**src/rtl/pcie_egress_scheduler_pkg.sv**
```systemverilog
// rtl/pcie_egress_scheduler_pkg.sv - shared ids, FSM states and header field widths
// for the PCIe egress scheduler (optional build macro: PCIE_EGRESS_CPL_PRIORITY_EN).
package pcie_egress_scheduler_pkg;

  localparam logic [1:0] EGR_ID_CPL = 2'd0;
  localparam logic [1:0] EGR_ID_WR  = 2'd1;
  localparam logic [1:0] EGR_ID_RD  = 2'd2;

  localparam int EGR_CMD_W   = 8;
  localparam int EGR_FLAGS_W = 14;
  localparam int EGR_ADDR_W  = 64;
  localparam int EGR_RID_W   = 16;
  localparam int EGR_TAG_W   = 8;
  localparam int EGR_CNT_W   = 10;

  typedef enum logic [1:0] {
    ST_IDLE    = 2'd0,
    ST_ISSUE   = 2'd1,
    ST_RELEASE = 2'd2
  } egr_state_t;

  typedef struct packed {
    logic [EGR_CMD_W-1:0]   command;
    logic [EGR_FLAGS_W-1:0] flags;
    logic [EGR_ADDR_W-1:0]  address;
    logic [EGR_RID_W-1:0]   requester_id;
    logic [EGR_TAG_W-1:0]   tag;
    logic [EGR_CNT_W-1:0]   dword_cnt;
  } egr_hdr_t;

  function automatic logic [1:0] egr_next_id(input logic [1:0] id);
    return (id == EGR_ID_RD) ? EGR_ID_CPL : id + 2'd1;
  endfunction

endpackage

```
**src/rtl/pcie_egress_rr_arbiter.sv**
```systemverilog
// rtl/pcie_egress_rr_arbiter.sv - 3-way round-robin pick with optional CPL priority
// override (PCIE_EGRESS_CPL_PRIORITY_EN).
module pcie_egress_rr_arbiter
  import pcie_egress_scheduler_pkg::*;
(
  input  logic [2:0] req,
  input  logic [1:0] last_grant,
  output logic [2:0] gnt_onehot,
  output logic [1:0] gnt_id,
  output logic       gnt_valid,
  output logic       ptr_update
);

  logic [2:0] rr_req;
  logic [1:0] c0, c1, c2;

  assign c0 = egr_next_id(last_grant);
  assign c1 = egr_next_id(c0);
  assign c2 = egr_next_id(c1);

  always_comb begin
    rr_req     = req;
    gnt_id     = EGR_ID_CPL;
    gnt_valid  = 1'b0;
    ptr_update = 1'b0;
`ifdef PCIE_EGRESS_CPL_PRIORITY_EN
    // CPL bypasses the rotation entirely and leaves the pointer alone.
    rr_req[EGR_ID_CPL] = 1'b0;
`endif
    if (rr_req[c0]) begin
      gnt_id     = c0;
      gnt_valid  = 1'b1;
      ptr_update = 1'b1;
    end else if (rr_req[c1]) begin
      gnt_id     = c1;
      gnt_valid  = 1'b1;
      ptr_update = 1'b1;
    end else if (rr_req[c2]) begin
      gnt_id     = c2;
      gnt_valid  = 1'b1;
      ptr_update = 1'b1;
    end
`ifdef PCIE_EGRESS_CPL_PRIORITY_EN
    if (req[EGR_ID_CPL]) begin
      gnt_id     = EGR_ID_CPL;
      gnt_valid  = 1'b1;
      ptr_update = 1'b0;
    end
`endif
    gnt_onehot = gnt_valid ? (3'b001 << gnt_id) : 3'b000;
  end

endmodule

```
**src/rtl/pcie_egress_scheduler.sv**
```systemverilog
// rtl/pcie_egress_scheduler.sv - shares the egress TLP engine between CPL/WR/RD requesters;
// optional build macro PCIE_EGRESS_CPL_PRIORITY_EN gives CPL strict priority.
module pcie_egress_scheduler
  import pcie_egress_scheduler_pkg::*;
#(
  parameter int WDOG_W = 16
) (
  input  logic        clk,
  input  logic        rst_n,
  input  logic        i_cpl_req,
  input  logic        i_wr_req,
  input  logic        i_rd_req,
  input  logic [7:0]  i_cpl_command,
  input  logic [7:0]  i_wr_command,
  input  logic [7:0]  i_rd_command,
  input  logic [13:0] i_cpl_flags,
  input  logic [13:0] i_wr_flags,
  input  logic [13:0] i_rd_flags,
  input  logic [63:0] i_cpl_address,
  input  logic [63:0] i_wr_address,
  input  logic [63:0] i_rd_address,
  input  logic [15:0] i_cpl_requester_id,
  input  logic [15:0] i_wr_requester_id,
  input  logic [15:0] i_rd_requester_id,
  input  logic [7:0]  i_cpl_tag,
  input  logic [7:0]  i_wr_tag,
  input  logic [7:0]  i_rd_tag,
  input  logic [9:0]  i_cpl_dword_cnt,
  input  logic [9:0]  i_wr_dword_cnt,
  input  logic [9:0]  i_rd_dword_cnt,
  output logic        o_cpl_gnt,
  output logic        o_wr_gnt,
  output logic        o_rd_gnt,
  output logic        o_cpl_done,
  output logic        o_wr_done,
  output logic        o_rd_done,
  output logic        o_egress_enable,
  input  logic        i_egress_finished,
  output logic [7:0]  o_egress_command,
  output logic [13:0] o_egress_flags,
  output logic [63:0] o_egress_address,
  output logic [15:0] o_egress_requester_id,
  output logic [7:0]  o_egress_tag,
  output logic [9:0]  o_egress_req_dword_cnt,
  output logic [1:0]  o_egress_data_sel,
  output logic        o_busy,
  output logic        o_stall,
  output logic [1:0]  o_state
);

  egr_state_t        state_q, state_d;
  logic [1:0]        owner_q;
  logic [1:0]        last_grant_q;
  egr_hdr_t          hdr_q, hdr_sel;
  logic [2:0]        done_q;
  logic [WDOG_W-1:0] wdog_q;
  logic [2:0]        arb_onehot;
  logic [1:0]        arb_id;
  logic              arb_valid;
  logic              arb_ptr_update;
  logic [2:0]        gnt_vec;
  logic              grant_now;
  logic              wdog_sat;

  pcie_egress_rr_arbiter u_arb (
    .req        ({i_rd_req, i_wr_req, i_cpl_req}),
    .last_grant (last_grant_q),
    .gnt_onehot (arb_onehot),
    .gnt_id     (arb_id),
    .gnt_valid  (arb_valid),
    .ptr_update (arb_ptr_update)
  );

  always_comb begin
    hdr_sel = '0;
    case (arb_id)
      EGR_ID_CPL: hdr_sel = '{i_cpl_command, i_cpl_flags, i_cpl_address,
                              i_cpl_requester_id, i_cpl_tag, i_cpl_dword_cnt};
      EGR_ID_WR:  hdr_sel = '{i_wr_command, i_wr_flags, i_wr_address,
                              i_wr_requester_id, i_wr_tag, i_wr_dword_cnt};
      EGR_ID_RD:  hdr_sel = '{i_rd_command, i_rd_flags, i_rd_address,
                              i_rd_requester_id, i_rd_tag, i_rd_dword_cnt};
      default:    hdr_sel = '0;
    endcase
  end

  assign grant_now = (state_q == ST_IDLE) && arb_valid && (arb_onehot != 3'b000);
  assign wdog_sat  = (wdog_q == {WDOG_W{1'b1}});

  always_ff @(posedge clk or negedge rst_n) begin
    if (!rst_n) state_q <= ST_IDLE;
    else        state_q <= state_d;
  end

  always_comb begin
    state_d = state_q;
    case (state_q)
      ST_IDLE:    if (grant_now) state_d = ST_ISSUE;
      ST_ISSUE:   if (i_egress_finished) state_d = ST_RELEASE;
      // The engine keeps finished high for a cycle after enable drops.
      ST_RELEASE: if (!i_egress_finished) state_d = ST_IDLE;
      default:    state_d = ST_IDLE;
    endcase
  end

  always_ff @(posedge clk or negedge rst_n) begin
    if (!rst_n) begin
      owner_q      <= EGR_ID_CPL;
      last_grant_q <= EGR_ID_RD;
      hdr_q        <= '0;
      done_q       <= 3'b000;
      wdog_q       <= '0;
    end else begin
      done_q <= 3'b000;
      if (grant_now) begin
        owner_q <= arb_id;
        hdr_q   <= hdr_sel;
        wdog_q  <= '0;
        if (arb_ptr_update) last_grant_q <= arb_id;
      end
      if (state_q == ST_ISSUE) begin
        if (!wdog_sat) wdog_q <= wdog_q + {{(WDOG_W-1){1'b0}}, 1'b1};
        if (i_egress_finished) done_q <= 3'b001 << owner_q;
      end
    end
  end

  always_comb begin
    o_busy          = (state_q != ST_IDLE);
    o_egress_enable = (state_q == ST_ISSUE);
    o_stall         = (state_q == ST_ISSUE) && wdog_sat;
    o_state         = state_q;
    gnt_vec         = o_busy ? (3'b001 << owner_q) : 3'b000;
    o_egress_data_sel = o_busy ? owner_q : EGR_ID_CPL;
  end

  assign o_cpl_gnt  = gnt_vec[EGR_ID_CPL];
  assign o_wr_gnt   = gnt_vec[EGR_ID_WR];
  assign o_rd_gnt   = gnt_vec[EGR_ID_RD];
  assign o_cpl_done = done_q[EGR_ID_CPL];
  assign o_wr_done  = done_q[EGR_ID_WR];
  assign o_rd_done  = done_q[EGR_ID_RD];

  assign o_egress_command       = hdr_q.command;
  assign o_egress_flags         = hdr_q.flags;
  assign o_egress_address       = hdr_q.address;
  assign o_egress_requester_id  = hdr_q.requester_id;
  assign o_egress_tag           = hdr_q.tag;
  assign o_egress_req_dword_cnt = hdr_q.dword_cnt;

endmodule

```
**config.mk**
```make
export PLATFORM = ihp-sg13g2
export DESIGN_NAME = pcie_egress_scheduler
export DESIGN_NICKNAME = d
export VERILOG_FILES = /design/src/rtl/pcie_egress_scheduler_pkg.sv /design/src/rtl/pcie_egress_rr_arbiter.sv /design/src/rtl/pcie_egress_scheduler.sv
export SDC_FILE = /design/constraint.sdc
export NUM_CORES = 1
export LEC_CHECK = 0
export BUFFER_PORTS_ARGS = -buffer_cell sg13g2_buf_2
export CAP_MARGIN = 20
export CORE_MARGIN = 20
export CORE_UTILIZATION = 41
export DETAILED_ROUTE_END_ITERATION = 10
export PLACE_DENSITY = 0.84
export SLEW_MARGIN = 20
export SYNTH_ARGS = -nofsm -noshare
export SYNTH_HDL_FRONTEND = slang
export SYNTH_SLANG_ARGS = --single-unit
```
**constraint.sdc**
```tcl
create_clock -name clk -period 1.2 [get_ports clk]
set_input_delay 0.18 -clock clk [delete_from_list [all_inputs] [get_ports clk]]
set_output_delay 0.18 -clock clk [all_outputs]
set_load 0.05 [all_outputs]
```
==> metrics.txt, run 1 <==
TritonCTS Sinks 144; Mapped Cells 826; Metal3 WL post-DR 22.5 mm; Seq cells post-synth 144; initial antenna violation count 0; vias in the first global route 9586; GRT Total Usage 0.137; worst-path cell chain nand4_1, nor2_2, nand4_1, or2_2, inv_8, buf_16; n_taps 0; total CTS buffers 49; Cell Int Power 19.6 mW; net count after synthesis 1192; PwrDens 1360 nW/um2; Net count, final 1914; Syn-to-layout area delta 71.7%; clock latency on the worst-skew pair 0.37 ns; Lkg Pwr 801 nW; Die Ht 220 um; clock network power share 0.185; max-fanout violation count 1; placed cells 1443; Comb power frac 0.479; startpoint types register; fin cells 1562; max cap viols 0; sequential share of power 0.335; Final Hold Fails 0; largest net degree at the start of global routing 17; failing checks max-fanout violations, negative setup slack; first-pass GRT wire length 74.0 mm; top cell type by total area after synthesis dfrbpq_1; Port Buffers 498; Overflow after GRT 0; ratio of cells with drive above 1 in the final layout 0.477; CP Class register to output port; WP data arrival 1.29 ns; count leader, synth a22oi_1; worst hold slack 0.0204 ns; Metal4 wire len 5.08 mm; ANT cells 0; io pins 499; CP endpoint kind output port; CTS tree built; root cell of the clock tree buf_8; Crit Path Max Fanout 2; Core ar. 31300 um2; setup ws final -0.272 ns; final core utilization 0.730; Critical-path top delay cell or2_2; Die W 220 um; Final ANT Viol Nets 0; Psw 11.4 mW; max frequency 0.679 GHz; DP Wirelength 41.8 mm; switch share 0.368; Vias 10100; top-area cell type share of the netlist area 0.530; Ys Warns 1; num rows 46; Final setup viols 29; status finished with violations; Crit path top cell by count nand4_1; Critical Path RT 1.02 ns; period utilisation layout 1.23; final WL 55.7 mm; Final Critical Period 1.47 ns; Synth area leaders dfrbpq_1 53%, a22oi_1 20%, a21oi_1 9.1%, inv_1 5.4%, buf_2 3.5%; worst hold path class input pin to register; Post-synth top flop dfrbpq_1; Initial DRC Count 879; Synth top cells by count 243 x a22oi_1, 144 x dfrbpq_1, 134 x a21oi_1, 132 x inv_1, 51 x buf_2; DR vias/cell 6.45; die area 48500 um2; Initial Util 0.425; wl on Metal2 28.0 mm; drt first pass iters 5; CTS clk-pin slew, worst paths 0.03 ns; CP max stage delay 0.21 ns; Max-Slew Margin vs Limit 0.905; Netlist Area Pre-Place 13300 um2; Yosys cell types 27; Worst IR Drop VDD 20.0 mV; Syn Area/Cell 16.1 um2; H-tree depth 5; routability cong. 0.652; DRC 0; fin. max-slew vios 0; Clock Tree Buf Depth 3; Worst-Margin Slew 0.239 ns; per-cell routed wire length 35.7 um; RSZ-0062 raised after global routing true; Clock Skews 0.00640 ns; Setup Slack @ Placement -0.217 ns; post-synthesis sequential area ratio 0.530
## registers in the layout, indices dropped and copies added, names as in the netlist, 3 cells and up
register / flops
done_q: 3
o_egress_address: 64
o_egress_command: 8
o_egress_flags: 14
o_egress_req_dword_cnt: 10
o_egress_requester_id: 16
o_egress_tag: 8
wdog_q: 16
## final timing paths
check	startpoint	slack [ns]	cells after the start	to
min in group asynchronous	rst_n	0.09	1	o_egress_address[51]
max reg2reg	wdog_q[7]	-0.07	8	wdog_q[1]
max in group asynchronous	rst_n	0.68	4	o_egress_flags[10]
min reg2reg	o_egress_address[5]	0.29	2	o_egress_address[5]
min	i_rd_address[31]	0.02	3	o_egress_address[31]
max	wdog_q[7]	-0.27	6	o_stall
## routing by layer
metal / part of all wire / vias up / track usage
Metal5: 0.0011 / - / 0
Metal1: - / 4586 / -
Metal4: 0.091 / 6 / 0.0105
Metal3: 0.40 / 667 / 0.205
Metal2: 0.50 / 4810 / 0.351
## worst max-delay path, delay by kind of cell, from the launching register on
kind / cells / cell delay (ns)
buffers and inverters: 2 / 0.11
flip-flops: 1 / 0.18
AND/OR/NAND/NOR: 4 / 0.63
## through the flow
step | power [mW] | cell area [um2] | TNS, ns
3_3_place_gp | 23.0 | 19700 | -0.561
3_5_place_dp | 23.5 | 19700 | -6.39
5_1_grt | 32.2 | 22900 | -6.95
2_1_floorplan | 17.7 | 13400 | -0.00134
6_report | 31.0 | 22900 | -1.05
4_1_cts | 29.5 | 21800 | -0.290
## power by group through the flow
stage / sequential [mW] / clock, mW / combinational [mW]
2_1_floorplan: 13.5 / 0 / 4.21
3_3_place_gp: 10.3 / 0 / 12.7
3_5_place_dp: 10.3 / 0 / 13.1
4_1_cts: 10.3 / 5.76 / 13.4
5_1_grt: 10.5 / 6.01 / 15.7
6_report: 10.4 / 5.76 / 14.9
## cell usage in the layout (no fill, tap or decap), types with 11 or more instances in the layout
cell type      synthesis  layout
buf_1                 17      94
o21ai_1               13      13
nor2_1                14      11
dlygate4sd3_1          0      24
a21oi_2                0      37
buf_2                 51     532
a21oi_1              134      97
buf_16                 0      28
dfrbpq_1             144     140
inv_1                132     145
buf_8                  3     112
nand3_1               15      15
a22oi_1              243     243
## cell families (layout without fill, tap and decap cells)
group | count (synthesis) | in the layout | synth area share
DFF | 144 | 144 | 0.530
and+or+nand+nor | 75 | 75 | 0.0521
xor gates and xnor gates | 1 | 1 | 0.00109
buffers and inverters | 211 | 947 | 0.112
AOI/OAI and AO/OA | 392 | 392 | 0.300
muxes | 3 | 3 | 0.00423
## layout make-up
class                      count  area, um2
timing repair buffer         750       8440
fill                        1217       8440
sequential                   144       7060
multi-input combinational    471       5030
clock buffer                  49       1500
inverter                     132        735
clock inverter                16       87.1
## repair_timing
| action | 4_1_cts | 5_1_grt |
|---|---|---|
| resized for setup | 27 | 104 |
| hold buffers | 18 | 6 |
| pin swaps | 6 | 35 |
| hold endpoints to repair | 19 | 5 |
| setup buffers | 5 | 25 |
| endpoints found under the setup margin | 23 | 125 |
(Power assumes the default switching activity.)
==> run 2, diff against run 1 <==
- ABC_AREA: unset -> 1
- CORE_UTILIZATION: 41 -> 42
==> run 2 against run 1 <==
The run still ends with max-fanout violations, negative setup slack unresolved. Sequential share of layout area is 5.4 points lower. Via count is 23% higher. Critical path depth is 3 higher. Power is 38% higher. Fmax is 22% lower. Design area is 21% higher.
==> metrics.txt, run 2 <==
most frequent cells in the layout 518 x buf_2, 140 x dfrbpq_1, 122 x nand2_1; num rows 48; CP Class register to output port; Lkg Pwr 765 nW; period utilisation layout 1.58; CTS tree built; setup TNS -51.60 ns; Synth area leaders dfrbpq_1 49%, nor2b_1 10%, nand2_1 8.8%, o21ai_1 6.3%, nand3_1 4.7%; fill count 990; WP data arrival 1.72 ns; ANT cells 0; Synth top cells by count 174 x nand2_1, 158 x nor2b_1, 144 x dfrbpq_1, 99 x o21ai_1, 74 x nand3_1; routability cong. 0.659; initial antenna violation count 0; area occupied by multi-input gates 7130 um2; placed cells 1614; io pins 499; top cell type by total area after synthesis dfrbpq_1; Clock Skews 0.0161 ns; DR vias/cell 6.85; placed cell area 20900 um2; Core ar. 33400 um2; total CTS buffers 49; Ys Warns 1; vias in the first global route 11000; count leader, synth nand2_1; worst hold path class input pin to register; top-area cell type share of the netlist area 0.493; Worst IR Drop VDD 30.5 mV; die area 50500 um2; Die Ht 225 um; n_taps 0; ratio of cells with drive above 1 in the final layout 0.509; flip-flop and latch area 7060 um2; wl on Metal2 34.1 mm; DRC 0; largest net degree at the start of global routing 17; root cell of the clock tree buf_8; Mapped Cells 972; Max-Slew Margin vs Limit 0.900; Final Hold Fails 0; RSZ-0062 raised after global routing true; Netlist Area Pre-Place 14300 um2; Port Buffers 498; Vias 12400; Metal3 WL post-DR 29.5 mm; GRT Total Usage 0.163; most common cell after layout, fill and taps aside buf_2; Final Critical Period 1.90 ns; Post-synth top flop dfrbpq_1; Yosys cell types 22; max frequency 0.527 GHz; H-tree depth 5; max-fanout violation count 1; TritonCTS Sinks 144; startpoint types register; Initial Util 0.428; status finished with violations; fin cells 1806; Final setup viols 141; clock latency on the worst-skew pair 0.38 ns; PwrDens 1550 nW/um2; first-pass GRT wire length 92.0 mm; max cap viols 0; Overflow after GRT 0; Worst-Margin Slew 0.250 ns; Die W 225 um; Syn Area/Cell 14.7 um2; post-synthesis sequential area ratio 0.493; Critical Path RT 1.02 ns; Final ANT Viol Nets 0; final core utilization 0.827; Initial DRC Count 1564; drt first pass iters 5; Metal4 wire len 10.4 mm; fin. max-slew vios 0; per-cell routed wire length 41.3 um; Clock Tree Buf Depth 3; failing checks max-fanout violations, negative setup slack; Net count, final 2158; Seq cells post-synth 144; Post-Layout Inst Area 27700 um2; CP endpoint kind output port; CTS clk-pin slew, worst paths 0.03 ns; DP Wirelength 42.8 mm; max reg flops 64; net count after synthesis 1338; Setup Slack @ Placement -0.590 ns; Syn-to-layout area delta 93.1%; setup ws final -0.696 ns; final WL 74.5 mm; Crit Path Max Fanout 2
[run 2: path summary, 6_finish.rpt]
check | startpoint | to | slack, ns | cells after the start
max in group asynchronous | rst_n | o_egress_req_dword_cnt[3] | 0.65 | 3
hold / removal | i_wr_address[2] | o_egress_address[2] | 0.008 | 3
setup / recovery | wdog_q[1] | o_stall | -0.70 | 9
hold reg to reg | o_egress_address[0] | o_egress_address[0] | 0.31 | 2
setup reg to reg | wdog_q[1] | wdog_q[3] | -0.52 | 12
min in group asynchronous | rst_n | wdog_q[6] | 0.18 | 2
[run 2: critical path, cell delays in order, from the launching register on]
cell      delay (ns)
dfrbpq_2        0.20
nand2_2         0.07
nor3_2          0.10
nand4_1         0.20
nor3_2          0.14
nand4_1         0.18
nor3_2          0.15
nand2_2         0.09
nor3_2          0.10
buf_8           0.12
[run 2: logic make-up (layout without fill, tap and decap cells)]
logic type	Yosys count	in the layout	share of synthesized area
compound gates	230	230	0.162
xor+xnor	10	10	0.0101
buf+inv	114	948	0.0539
flops	144	144	0.493
simple gates	474	474	0.281
[run 2: area by class of cell]
cell class,instances,share of cell area
clock buffers,49,0.0544
clock inverters,16,0.00315
multi-input cells,714,0.258
repair buffers,840,0.419
flip-flops and latches,144,0.255
inverters,43,0.0107
[run 2: routing by layer]
metal	vias to the layer above	GRT usage	share of wire
Metal5	-	0	0.0064
Metal4	64	0.0176	0.14
Metal3	1351	0.238	0.40
Metal2	5880	0.417	0.46
Metal1	5071	-	-
[run 2: stage by stage]
step                total power [mW]  hold slack [ns]
floorplan                       20.8            0.263
global route                    44.0          -0.0376
CTS                             36.4         0.000235
finish                          42.8          0.00849
global placement                26.4            0.284
detailed placement              26.9            0.287
[run 2: what timing repair did]
action | CTS | global route
setup endpoints to repair | 148 | 151
pin swaps | 65 | 121
hold buffers | 63 | 8
resized for setup | 208 | 239
setup buffers | 33 | 47
hold endpoints to repair | 67 | 8
[run 2: report_power, final]
part	switching, mW	internal [mW]
sequential	1.06	9.93
clock	1.99	4.00
combinational	13.2	12.6
total	16.2	26.5
==> run 3, diff against run 2 <==
- CORE_ASPECT_RATIO: unset -> 0.8
==> run 3 against run 2 <==
The run still ends with max-fanout violations, negative setup slack unresolved. Via count grew 0.96%. Global-route usage shrank 0.41 points. Hold slack improved by 0.0081 ns. Clock skew shrank 0.0057 ns. Sequential power about the same. First-iteration DRC count fell by 17%. Routed wire length is 0.41% lower. Largest cell class unchanged.
==> metrics.txt, run 3 (same netlist as run 2, synthesis figures left out) <==
final WL 74.2 mm; period utilisation layout 1.56; Lkg Pwr 709 nW; GRT Total Usage 0.159; fill count 870; Critical Path RT 1.02 ns; num rows 42; DP Wirelength 42.5 mm; DR vias/cell 6.81; Port Buffers 498; die area 50600 um2; WHS Path Cells 3; Initial DRC Count 1292; H-tree depth 5; CP Class register to output port; Net count, final 2184; vias in the first global route 11000; per-cell routed wire length 40.5 um; CTS tree built; worst-path cell chain nand2_2, nor3_2, nand4_1, nor3_2, nand4_1, nor3_2, nand2_2, nor3_2, buf_8; Worst IR Drop VDD 37.3 mV; Die W 246 um; setup ws final -0.678 ns; Cell Int Power 27.3 mW; Clock Tree Buf Depth 3; max reg flops 64; sequential share of power 0.251; largest net degree at the start of global routing 17; CP max stage delay 0.21 ns; fin. max-slew vios 0; io pins 499; initial antenna violation count 0; CTS clk-pin slew, worst paths 0.03 ns; Crit Path Max Fanout 2; total CTS buffers 49; drt first pass iters 5; root cell of the clock tree buf_8; TritonCTS Sinks 144; clock latency on the worst-skew pair 0.37 ns; most common cell after layout, fill and taps aside buf_2; Comb power frac 0.612; Post-Layout Inst Area 28000 um2; Vias 12500; Final Critical Period 1.88 ns; worst hold path class input pin to register; Initial Util 0.438; switch share 0.373; Final Hold Fails 0; PwrDens 1560 nW/um2; failing checks max-fanout violations, negative setup slack; Clock Skews 0.0104 ns; Worst-Margin Slew 0.297 ns; routability cong. 0.650; status finished with violations; RSZ-0062 raised after global routing true; Final ANT Viol Nets 0; most frequent cells in the layout 523 x buf_2, 140 x dfrbpq_1, 133 x nand2_1; max cap viols 0; CP endpoint kind output port; max frequency 0.533 GHz; ratio of cells with drive above 1 in the final layout 0.510; Die Ht 205 um; Psw 16.2 mW; max-fanout violation count 1; Core ar. 32700 um2; clock network power share 0.136; r2r worst-path depth 12; Max-Slew Margin vs Limit 0.882; DRC 0; ANT cells 0; Final setup viols 140; placed cell area 20900 um2; Syn-to-layout area delta 95.6%; startpoint types register; Overflow after GRT 0; n_taps 0; first-pass GRT wire length 89.7 mm; Setup Slack @ Placement -0.377 ns; Critical-path top delay cell nand4_1; Crit path top cell by count nor3_2; WP data arrival 1.70 ns
[run 3: metrics by stage]
stage | cells | utilization | hold slack, ns | power, mW | TNS [ns]
3_5_place_dp | 1612 | 0.638 | 0.289 | 26.7 | -43.23
2_1_floorplan | 972 | - | 0.263 | 20.8 | -22.45
3_3_place_gp | 1612 | 0.638 | 0.285 | 26.3 | -27.83
6_report | 1832 | 0.857 | 0.0166 | 43.6 | -46.85
4_1_cts | 1784 | 0.784 | 0.00000738 | 36.7 | -33.46
5_1_grt | 1832 | 0.857 | -0.000481 | 44.8 | -62.31
[run 3: power by group through the flow]
stage	clock, mW	combinational (mW)	sequential, mW
floorplan	0	7.00	13.8
detailed placement	0	16.0	10.7
global route	6.13	27.6	11.0
finish	5.94	26.7	11.0
CTS	5.77	20.3	10.7
global placement	0	15.6	10.7
[run 3: area by class of cell]
type,instances,area (um2),area share
timing repair buffer,866,11900,0.427
multi-input combinational,714,7110,0.254
sequential,144,7060,0.252
clock buffer,49,1500,0.0537
inverter,43,294,0.0105
clock inverter,16,87.1,0.00311
[run 3: final timing paths]
check	start	endpoint	slack, ns
max	wdog_q[1]	o_stall	-0.68
min	i_wr_address[16]	o_egress_address[16]	0.02
max reg2reg	wdog_q[1]	wdog_q[1]	-0.47
min reg2reg	o_egress_tag[0]	o_egress_tag[0]	0.30
max in group asynchronous	rst_n	o_egress_address[56]	0.62
min in group asynchronous	rst_n	o_egress_requester_id[13]	0.10
[run 3: critical path, delay by kind of cell (launching register included)]
family | cells | cell delay [ns]
buffers and inverters | 1 | 0.12
DFF | 1 | 0.20
and+or+nand+nor | 8 | 0.99
[run 3: what timing repair did]
action / in CTS / in global routing
setup endpoints to repair: 148 / 148
resized for setup: 209 / 257
gates cloned: 0 / 0
endpoints found under the hold margin: 71 / 2
setup buffers: 53 / 67
pin swaps: 57 / 129
hold buffers: 68 / 2
[run 3: routing by layer]
layer   global-route usage  wire length (um)  vias up  share of wire
Metal4              0.0177             10600       30           0.14
Metal5                   0               151        -         0.0020
Metal2               0.419             35200     6008           0.47
Metal1                   -                 -     5118              -
Metal3               0.224             28300     1329           0.38
